[config.mk]
export PLATFORM = asap7
export DESIGN_NAME = run_ctrl
export DESIGN_NICKNAME = d
export VERILOG_FILES = /design/src/rtl/run_ctrl.sv
export SDC_FILE = /design/constraint.sdc
export NUM_CORES = 1
export LEC_CHECK = 0
export ABC_AREA = 1
export BUFFER_PORTS_ARGS = -buffer_cell BUFx2_ASAP7_75t_R
export CAP_MARGIN = 20
export CORE_ASPECT_RATIO = 1.2
export CORE_MARGIN = 2.5
export CORE_UTILIZATION = 55
export CORNER = BC
export DETAILED_ROUTE_END_ITERATION = 10
export PLACE_DENSITY = 0.88
export RECOVER_POWER = 50
export SYNTH_ARGS = -nofsm -noshare
export SYNTH_HDL_FRONTEND = slang
export SYNTH_SLANG_ARGS = --single-unit
[constraint.sdc]
# times in ps, capacitances in fF
create_clock -name clk -period 620 [get_ports clk]
set_input_delay 93 -clock clk [delete_from_list [all_inputs] [get_ports clk]]
set_output_delay 93 -clock clk [all_outputs]
set_load 2 [all_outputs]
[src/rtl/run_ctrl.sv]
// Run controller: sequences a core through hold/run/finish and arbitrates the data memory between host and core.
// Optional watchdog abort is compiled in with `define RUN_CTRL_WDOG_EN.
module run_ctrl #(
  parameter int          RST_CYCLES = 2,
  parameter logic [15:0] WDOG_MAX   = 16'hFFFF
) (
  input  logic        clk,
  input  logic        reset,
  input  logic        go,
  input  logic        host_wr_en,
  input  logic        host_rd_en,
  input  logic [7:0]  host_addr,
  input  logic [7:0]  host_wdata,
  output logic [7:0]  host_rdata,
  output logic        host_nack,
  input  logic        core_wr_en,
  input  logic [7:0]  core_addr,
  input  logic [7:0]  core_wdata,
  input  logic        core_done,
  output logic        core_start,
  output logic        mem_wr_en,
  output logic [7:0]  mem_addr,
  output logic [7:0]  mem_wdata,
  input  logic [7:0]  mem_rdata,
  output logic        busy,
  output logic        run_done,
  output logic        timeout,
  output logic [15:0] cycle_count
);

  typedef enum logic [1:0] {IDLE, PRERST, RUN, FINISH} state_t;

  localparam logic [15:0] HOLD_INIT = 16'(RST_CYCLES);
`ifdef RUN_CTRL_WDOG_EN
  localparam bit WDOG_EN = 1'b1;
`else
  localparam bit WDOG_EN = 1'b0;
`endif

  state_t      state;
  logic [15:0] hold;
  logic [15:0] cnt_next;
  logic        wdog_hit;
  logic        host_owns;

  assign cnt_next  = (cycle_count == 16'hFFFF) ? cycle_count : cycle_count + 16'd1;
  assign wdog_hit  = ({1'b0, cycle_count} + 17'd1) == {1'b0, WDOG_MAX};
  assign host_owns = (state == IDLE) || (state == FINISH);

  // core_start and busy are registered alongside the state so they never glitch
  always_ff @(posedge clk) begin
    if (reset) begin
      state       <= IDLE;
      hold        <= '0;
      cycle_count <= '0;
      run_done    <= 1'b0;
      timeout     <= 1'b0;
      core_start  <= 1'b1;
      busy        <= 1'b0;
    end else begin
      case (state)
        IDLE, FINISH: begin
          if (go) begin
            state       <= PRERST;
            hold        <= HOLD_INIT;
            cycle_count <= '0;
            run_done    <= 1'b0;
            timeout     <= 1'b0;
            busy        <= 1'b1;
            core_start  <= 1'b1;
          end
        end
        PRERST: begin
          hold <= (hold == 16'd0) ? 16'd0 : hold - 16'd1;
          // a zero load still yields one hold cycle
          if (hold <= 16'd1) begin
            state      <= RUN;
            core_start <= 1'b0;
          end
        end
        RUN: begin
          cycle_count <= cnt_next;
          if (core_done) begin
            state      <= FINISH;
            run_done   <= 1'b1;
            core_start <= 1'b1;
            busy       <= 1'b0;
          end else if (WDOG_EN && wdog_hit) begin
            state      <= FINISH;
            timeout    <= 1'b1;
            core_start <= 1'b1;
            busy       <= 1'b0;
          end
        end
        default: begin
          state      <= IDLE;
          core_start <= 1'b1;
          busy       <= 1'b0;
        end
      endcase
    end
  end

  always_comb begin
    mem_wr_en = 1'b0;
    mem_addr  = host_addr;
    mem_wdata = host_wdata;
    if (state == RUN) begin
      mem_wr_en = core_wr_en;
      mem_addr  = core_addr;
      mem_wdata = core_wdata;
    end else if (host_owns) begin
      mem_wr_en = host_wr_en;
    end
  end

  assign host_rdata = host_owns ? mem_rdata : 8'h00;
  assign host_nack  = !host_owns && (host_wr_en || host_rd_en);

endmodule
; Yosys cells after proc, flatten, opt, wreduce, memory -nomap -nowiden
; Index checks and enable logic that the tools add are counted.
[classes]
addsub = 2
n_lt_le_gt_ge = 1
n_eq_ne = 8
mux = 23
n_reduce_logical = 13
[ops]
columns = cell, count
row1 = $mux W16, 4
row2 = $pmux W16 S2, 2
row3 = $mux W8, 3
row4 = $add A16 B1 Y16 const B, 1
row5 = $eq A16 B16 Y1 const B, 1
row6 = $le A16 B1 Y1 const B, 1
row7 = $logic_not A16 Y1, 1
row8 = $sub A16 B1 Y16 const B, 1
row9 = $reduce_and A3 Y1, 3
row10 = $ne A2 B2 Y1 const B, 4
row11 = $mux W1, 7
row12 = $mux W2, 3
row13 = $pmux W2 S3, 1
row14 = $eq A2 B2 Y1 const B, 2
row15 = $pmux W1 S2, 2
row16 = $reduce_bool A2 Y1, 2
row17 = $pmux W1 S3, 1
row18 = $eq A2 B1 Y1 const B, 1
row19 = $logic_not A2 Y1, 1
row20 = $logic_or A1 B1 Y1, 2
row21 = $reduce_and A2 Y1, 1
row22 = $reduce_or A2 Y1, 1
row23 = $logic_and A1 B1 Y1, 1
row24 = $logic_not A1 Y1, 1
[totals]
reg_bits = 37
inputBits = 47

; Longest topological paths before layout
; Gate-level depths: netlist of the first run.
[depth]
ltp_word = 4
mapped_depth = 10
depth_no_buf = 8

; Least setup slack after synthesis of the first run
; OpenSTA, ideal clock, no wires.
[synth_timing]
kind = reg2out
startpoint = register state[1]
endpoint = output port mem_wr_en
t_arrival_ps = 143.8
t_required_ps = 527.0
path_slack_ps = 383.2
stages_incl_launch_ff = 7
n_path_buf = 1
path_cell_list = DFFHQNx1 INVx2 NAND2x2 BUFx3 NAND2x1 INVx1 AO22x1
[synth_via]
elab_chain_len = 4
word_cells_on_any_way = 6
classes_between = eq/ne (2) / mux (2) / reduce/logical (2)
[synth_lines]
columns = element, line
row1 = start: declaration, 40  ; state_t state;
row2 = start signal: assignment, 53  ; state <= IDLE;
row3 = start signal: assignment, 64  ; state <= PRERST;
row4 = start signal: assignment, 77  ; state <= RUN;
row5 = $eq A2 B2 Y1 / $logic_not A2 Y1 (equally long branches), 48  ; assign host_owns = (state == IDLE) || (state == FINISH);
row6 = $logic_or A1 B1 Y1, 48
row7 = $mux W1, 112  ; end else if (host_owns) begin
row8 = $mux W1 *, 108  ; if (state == RUN) begin
row9 = end: declaration, 21  ; output logic mem_wr_en,
; Every way passes the cells marked *; elsewhere a longest branch is shown, timed or not.

; Worst setup path after layout of the first run
; Same ends and word-level chain as after synthesis.

==> results of run 1 <==
-- cell families (layout without fill, tap and decap cells) --
logic type	Yosys count	in the layout	share of synthesized area, %
other	1	1	0.1146
buffers and inverters	56	139	8.633
xor gates and xnor gates	13	13	5.500
DFF	37	37	28.27
AOI/OAI and AO/OA	81	81	22.88
and+or+nand+nor	138	138	34.61
-- flip-flops by register name, indices dropped and copies added (netlist names) --
register     cells
core_start       1
busy             1
run_done         1
cycle_count     16
state            2
hold            16
-- worst max-delay path, delay by kind of cell, from the launching register on --
kind / cells / cell delay [ps]
AO/OA/AOI/OAI: 1 / 36
AND/OR/NAND/NOR: 1 / 88
flip-flops: 1 / 51
buffers and inverters: 3 / 164
-- cells in the final DEF (no fill, tap or decap), types with 2 or more instances in the layout --
cell / synthesis / routed
BUFx2: 9 / 97
OAI21x1: 10 / 10
OR4x1: 2 / 2
AND2x2: 5 / 5
AO21x1: 29 / 29
XOR2x2: 11 / 11
NAND2x1: 51 / 52
NOR2x2: 2 / 2
NAND2x2: 5 / 4
AOI21x1: 30 / 30
NOR2x1: 31 / 31
INVx1: 37 / 39
NOR3x1: 3 / 3
DFFHQNx1: 37 / 37
OR2x2: 2 / 2
OA21x2: 6 / 6
AND3x1: 29 / 29
NAND3x1: 6 / 6
-- synthesized netlist by cell type --
cell	count
AND4x2	1
DFFHQNx1	37
AOI211x1	1
AOI21x1	30
INVx1	37
OAI21x1	10
OAI22x1	1
INVx2	3
BUFx3	4
NAND2x1	51
TIELOx1	1
OA21x2	6
XNOR2x1	1
NOR2x1	31
BUFx4f	2
AND4x1	1
BUFx12f	1
NAND3x1	6
NOR3x1	3
NAND2x2	5
XOR2x2	11
AND2x2	5
XNOR2x2	1
AO21x1	29
AO22x1	1
OR2x2	2
AOI221x1	1
AOI22x1	1
AO32x1	1
NOR2x2	2
OR4x1	2
AND3x1	29
BUFx2	9
-- where the power goes --
part	switching (µW)	leakage [µW]	internal [µW]
logic	141	0.0204	101
registers	18.3	0.00604	116
clock network	31.5	0.000397	17.7
total	191	0.0269	234
-- per-layer routing --
metal,global-route usage [%],routed length (µm),vias up
M7,0,0,-
M3,13.05,451,214
M6,0,0,0
M5,4.195,124,0
M2,10.71,271,1577
M1,-,-,1216
M4,1.826,74,99
-- path summary, 6_finish.rpt --
check	end	slack, ps	cells after the start
worst min-delay path	hold[15]$_SDFFE_PP0P_	36	1
worst min register to register	hold[15]$_SDFFE_PP0P_	36	1
worst max-delay path	mem_wr_en	141	5
worst max register to register	cycle_count[9]$_SDFFE_PP0P_	201	7
-- stage by stage --
step,setup slack [ps],total power (µW)
3_3_place_gp,257.5,377.4
5_1_grt,123.6,441.7
4_1_cts,206.9,426.5
6_report,140.6,425.2
3_5_place_dp,252.8,380.4
2_1_floorplan,383.2,346.6
-- layout make-up --
class,instances,area (µm²)
Multi-Input combinational cell,232,23.98
Fill cell,366,21.59
Sequential cell,37,10.79
Timing Repair Buffer,91,6.634
Tap cell,66,1.925
Inverter,40,1.764
Clock buffer,7,0.5540
Clock inverter,1,0.07290
Tie cell,1,0.04374
==> metrics.md, run 1 <==
| Metric | Value |
|---|---|
| Max stage delay cell, worst path | `INVx1` |
| Seq/Total Area, Yosys | `28.27%` |
| Register bit total from synthesis | `37` |
| Critical Path Source Type | `flip-flop` |
| Area Growth Syn to Fin | `19.90%` |
| Slew at the pin with the worst max-slew slack | `163.8 ps` |
| Drt first pass iters | `4` |
| Initial core utilization | `56.67%` |
| Post-route cell area | `45.77 µm²` |
| Die area | `178.0 µm²` |
| First DRT Iteration DRCs | `86` |
| Status | `finished, final reports clean` |
| Setup TNS | `0 ps` |
| Worst hold margin | `36.18 ps` |
| H-tree depth | `2` |
| Clock Pin Slew Worst Setup and Hold Paths | `27 ps` |
| Fin cells | `475` |
| Syn nets | `373` |
| Vias | `3106` |
| Setup crit end kind | `output pin` |
| Max-slew violations | `0` |
| Area leader, netlist | `DFFHQNx1` |
| Clk_skew | `4.418 ps` |
| GRT Residual Overflow | `0` |
| Max-Cap Viols | `0` |
| Clock root cell | `BUFx2` |
| CTS Buf Count | `5` |
| Wire length per cell | `1.941 µm` |
| CP Data Required Time | `527 ps` |
| Skew-Pair Late Insertion Delay | `40 ps` |
| Final period util | `77.32%` |
| Largest net degree at the start of global routing | `30` |
| Worst Path Arrival | `386 ps` |
| CORE AREA | `67.36 µm²` |
| Number of global-route vias before repair | `2996` |
| Final Routed Wirelength | `922 µm` |
| Pwr/cell area | `9290 nW/µm²` |
| Area contributors post-synth | `DFFHQNx1 28%, NAND2x1 12%, AOI21x1 9.2%` |
| Critical Path Source | `state[1]$_SDFFE_PP0P_` |
| Final #Nets | `455` |
| CP most frequent cell | `INVx1` |
| Post-layout util | `67.94%` |
| Leakage | `0.02687 µW` |
| Worst r2r src | `state[1]$_SDFFE_PP0P_` |
| GPL Wtd Cong | `0.5391` |
| Row count | `33` |
| Port Buf Inserts | `91` |
| # hold bufs at CTS | `0` |
| Dpl cell area | `45.23 µm²` |
| Crit path kind | `reg2out` |
| Hold Violations, Final | `0` |
| Min-delay src | `hold[15]$_SDFFE_PP0P_` |
| VDD IR max | `2654 µV` |
| Setup violators final | `0` |
| Cts repair resizes | `0` |
| Io pins | `93` |
| CP peak stage delay | `103 ps` |
| Share of the synthesized area in the top cell type | `28.27%` |
| Ant diodes | `0` |
| Slew headroom | `48.80%` |
| Worst path cell trace | `INVx1 > NAND2x1 > INVx1 > AO22x1 > BUFx2` |
| FMAX | `2086 MHz` |
| Synth Area per Inst | `0.1171 µm²` |
| # placed instances | `467` |
| GR Util All Layers | `6.105%` |
| Clock Tree Buf Depth | `2` |
| Vias per cell | `6.539` |
| Netlist cell types | `33` |
| DP HPWL | `773.1 µm` |
| Yosys warnings | `1` |
| Tmin final | `479.4 ps` |
| Hold crit path type | `reg2reg` |
| Post-CTS Setup Inserts | `0` |
| Share of cells above drive strength 1 | `32.27%` |
| Die height | `14.13 µm` |
| Post-route DRC | `0` |
| RSZ-0062 raised after global routing | `false` |
| Die width | `12.60 µm` |
| Synth Cell Area | `38.17 µm²` |
| Crit-path max FO | `29` |
| Synth Instances | `326` |
| Clock sinks | `37` |
| First-pass GRT wire length | `1425 µm` |
| CTS tree | `built` |
| DRT antenna net count | `0` |
No activity file was read; power rests on OpenSTA's default activity.
==> run 2, diff against run 1 <==
- ABC_AREA: 1 -> 0
- CORE_UTILIZATION: 55 -> 52
- PLACE_DENSITY: 0.88 -> 0.86
- clock period: 620 -> 480 ps (I/O delays scaled with it)
==> run 2 against run 1 <==
Via count is 6.2% lower. Clock skew shrank 0.55 ps. Synthesized area shrank 11%. Sequential power up 59%. Die area decreased by 3.5%. Sequential share of layout area rose by 2.3 points. Critical endpoint is now host_rdata[1]. Worst hold slack better by 4.0 ps. Setup slack worse by 65 ps. Combinational power increased by 97%. Register-to-register slack worse by 49 ps. Critical path type unchanged.
==> metrics.md, run 2 <==
| Metric | Value |
|---|---|
| Ant diodes | `0 (unchanged)` |
| Max stage delay cell, worst path | `NAND2x1 (was INVx1)` |
| CTS tree | `built (unchanged)` |
| Vias per cell | `6.955 (was 6.539)` |
| Area Growth Syn to Fin | `22.44% (was 19.90%)` |
| Leakage | `0.02578 µW (was 0.02687 µW)` |
| DP HPWL | `734.7 µm (was 773.1 µm)` |
| Wire length on M3 | `415 µm (was 451 µm)` |
| Row count | `32 (was 33)` |
| Seq/Total Area, Yosys | `31.64% (was 28.27%)` |
| Slew at the pin with the worst max-slew slack | `175.4 ps (was 163.8 ps)` |
| GR Util All Layers | `6.146% (was 6.105%)` |
| Max-Cap Viols | `0 (unchanged)` |
| DRT antenna net count | `0 (unchanged)` |
| Synth Instances | `273 (was 326)` |
| P_sw | `309.1 µW (was 190.8 µW)` |
| Hold crit path type | `reg2reg (unchanged)` |
| Async SR Flop Fraction | `0% (unchanged)` |
| CORE AREA | `63.45 µm² (was 67.36 µm²)` |
| Final #Nets | `401 (was 455)` |
| Largest net degree at the start of global routing | `33 (was 30)` |
| Critical Path Source Type | `flip-flop (unchanged)` |
| Share of the synthesized area in the top cell type | `31.64% (was 28.27%)` |
| CTS Buf Count | `5 (unchanged)` |
| Synth Flop Type | `DFFHQNx1 (unchanged)` |
| Synth Area per Inst | `0.1249 µm² (was 0.1171 µm²)` |
| Hold Violations, Final | `0 (unchanged)` |
| # hold bufs at CTS | `0 (unchanged)` |
| Slew headroom | `45.18% (was 48.80%)` |
| Syn nets | `320 (was 373)` |
| Port Buf Inserts | `91 (unchanged)` |
| Post-layout util | `65.81% (was 67.94%)` |
| Initial core utilization | `53.75% (was 56.67%)` |
| Pwr/cell area | `18010 nW/µm² (was 9290 nW/µm²)` |
| Commonest non-fill, non-tap cell in the layout | `BUFx2 (unchanged)` |
| Clock power frac | `8.3% (was 11.6%)` |
| Register bit total from synthesis | `37 (unchanged)` |
| Clock root cell | `BUFx2 (unchanged)` |
| RSZ-0062 raised after global routing | `false (unchanged)` |
| Final period util | `84.23%` |
| Largest regs | `cycle_count: 16 flops, hold: 16 flops, state: 2 flops (unchanged)` |
| Post-route M2 wirelength | `269 µm (was 271 µm)` |
| Synth Cell Area | `34.10 µm² (was 38.17 µm²)` |
| Worst path cell trace | `INVx1 > NAND2x1 > AND3x1 > BUFx2 (was INVx1 > NAND2x1 > INVx1 > AO22x1 > BUFx2)` |
| Sequential share of power | `28.3% (was 31.5%)` |
| Detailed-routed wire length on M4 | `82 µm (was 74 µm)` |
| Cts repair resizes | `0 (unchanged)` |
| First DRT Iteration DRCs | `168 (was 86)` |
| Post-route DRC | `0 (unchanged)` |
| Netlist cell types | `38 (was 33)` |
| Io pins | `93 (unchanged)` |
| Logic pwr share | `63.4% (was 56.9%)` |
| Clock Tree Buf Depth | `2 (unchanged)` |
| Share of cells above drive strength 1 | `43.38% (was 32.27%)` |
| Cell Int Power | `442.8 µW (was 234.4 µW)` |
| Crit-path max FO | `32 (was 29)` |
| Sw Share | `41.11% (was 44.87%)` |
| Die area | `171.9 µm² (was 178.0 µm²)` |
| Yosys warnings | `1 (unchanged)` |
| Final Routed Wirelength | `894 µm (was 922 µm)` |
| Area contributors post-synth | `DFFHQNx1 32%, AND3x1 11%, AO21x1 6.4% (was DFFHQNx1 28%, NAND2x1 12%, AOI21x1 9.2%)` |
| Clk_skew | `3.866 ps (was 4.418 ps)` |
| Crit path kind | `reg2out (unchanged)` |
| Clock Pin Slew Worst Setup and Hold Paths | `26 ps (was 27 ps)` |
| Worst Path Arrival | `332 ps (was 386 ps)` |
| Vias | `2914 (was 3106)` |
| Tmin final | `404.3 ps` |
| H-tree depth | `2 (unchanged)` |
| Status | `finished, final reports clean (unchanged)` |
| Setup crit end kind | `output pin (unchanged)` |
| Post-CTS Setup Inserts | `0 (unchanged)` |
| VDD IR max | `4213 µV (was 2654 µV)` |
| Number of global-route vias before repair | `2636 (was 2996)` |
| Clock sinks | `37 (unchanged)` |
| Most frequent cell after synthesis | `AND3x1 (was NAND2x1)` |
| Setup violators final | `0 (unchanged)` |
| Most frequent cells in the layout | `97 x BUFx2, 41 x AND3x1, 37 x DFFHQNx1 (was 97 x BUFx2, 52 x NAND2x1, 39 x INVx1)` |
| CP peak stage delay | `103 ps (about the same)` |
| First-pass GRT wire length | `1365 µm (was 1425 µm)` |
| Skew-Pair Late Insertion Delay | `39 ps (was 40 ps)` |
| Top cells by count, synth | `41 x AND3x1, 37 x DFFHQNx1, 27 x INVx1 (was 51 x NAND2x1, 37 x DFFHQNx1, 37 x INVx1)` |
| Die width | `12.39 µm (was 12.60 µm)` |
| CP Data Required Time | `408 ps (was 527 ps)` |
| Max-slew violations | `0 (unchanged)` |
| Wire length per cell | `2.134 µm (was 1.941 µm)` |
| Drt first pass iters | `4 (unchanged)` |
| Setup TNS | `0 ps (unchanged)` |
| Area leader, netlist | `DFFHQNx1 (unchanged)` |
| GRT Residual Overflow | `0 (unchanged)` |
| FMAX | `2474 MHz` |
| Die height | `13.87 µm (was 14.13 µm)` |
| GPL Wtd Cong | `0.5536 (was 0.5391)` |
[run 2: changes by cell type in the layout (fill, tap and decap cells not counted), sizes merged, moves of 12 or more]
| cell | before | now |
|---|---|---|
| NAND2 | 56 | 6 |
| NOR2 | 33 | 9 |
| AOI21 | 30 | 11 |
| OR3 | 0 | 13 |
| AND3 | 29 | 41 |
| INV | 41 | 29 |
[run 2: critical path, delay by kind of cell, from the launching register on]
kind	cells	cell delay, ps
buffers and inverters	2	76
flip-flops	1	68
AND/OR/NAND/NOR	2	135
[run 2: area by class of cell]
type | count | area [µm²]
Fill cell | 380 | 21.70
Tap cell | 64 | 1.866
Multi-Input combinational cell | 190 | 20.57
Timing Repair Buffer | 91 | 6.634
Tie cell | 1 | 0.04374
Inverter | 28 | 1.225
Clock inverter | 1 | 0.07290
Clock buffer | 7 | 0.5540
Sequential cell | 37 | 10.79
[run 2: final timing paths]
path                                 to  depth (start not counted)                  start  slack, ps
setup reg to reg  hold[13]$_SDFFE_PP0P_                          5  state[1]$_SDFFE_PP0P_        152
setup / recovery          host_rdata[1]                          4  state[1]$_SDFFE_PP0P_         76
hold reg to reg    hold[1]$_SDFFE_PP0P_                          1  hold[15]$_SDFFE_PP0P_         40
hold / removal     hold[1]$_SDFFE_PP0P_                          1  hold[15]$_SDFFE_PP0P_         40
[run 2: cell families after synthesis]
kind of cell    Yosys count  share of synthesized area, %
buf+inv                  45                         7.909
simple gates            109                         31.59
compound gates           66                         21.89
xor+xnor                 12                         5.686
fa+ha+maj                 3                         1.154
other cells               1                        0.1283
flops                    37                         31.64
[run 2: metrics by stage]
step	setup slack, ps	hold slack (ps)	cells	power (µW)	cell area (µm²)
floorplan	271.0	38.63	273	630.9	34.10
global placement	132.2	40.17	411	690.2	41.14
detailed placement	130.0	41.09	411	694.9	41.14
CTS	82.69	39.45	419	755.2	41.77
global route	62.69	43.18	419	779.9	41.76
finish	75.72	40.14	419	751.9	41.76
[run 2: power by group through the flow]
stage	registers (µW)	clock network (µW)	logic (µW)
4_1_cts	213	63.2	479
2_1_floorplan	201	0	430
3_3_place_gp	217	0	473
5_1_grt	216	67.4	497
3_5_place_dp	218	0	477
6_report	213	62.5	476
[run 2: layer usage]
layer | GRT usage [%] | share of wire [%] | up-vias
M2 | 11.26 | 30 | 1463
M5 | 4.770 | 14 | 6
M3 | 11.87 | 46 | 217
M6 | 0 | 0 | 6
M1 | - | - | 1126
M7 | 0 | 0 | -
M4 | 2.319 | 9.2 | 96
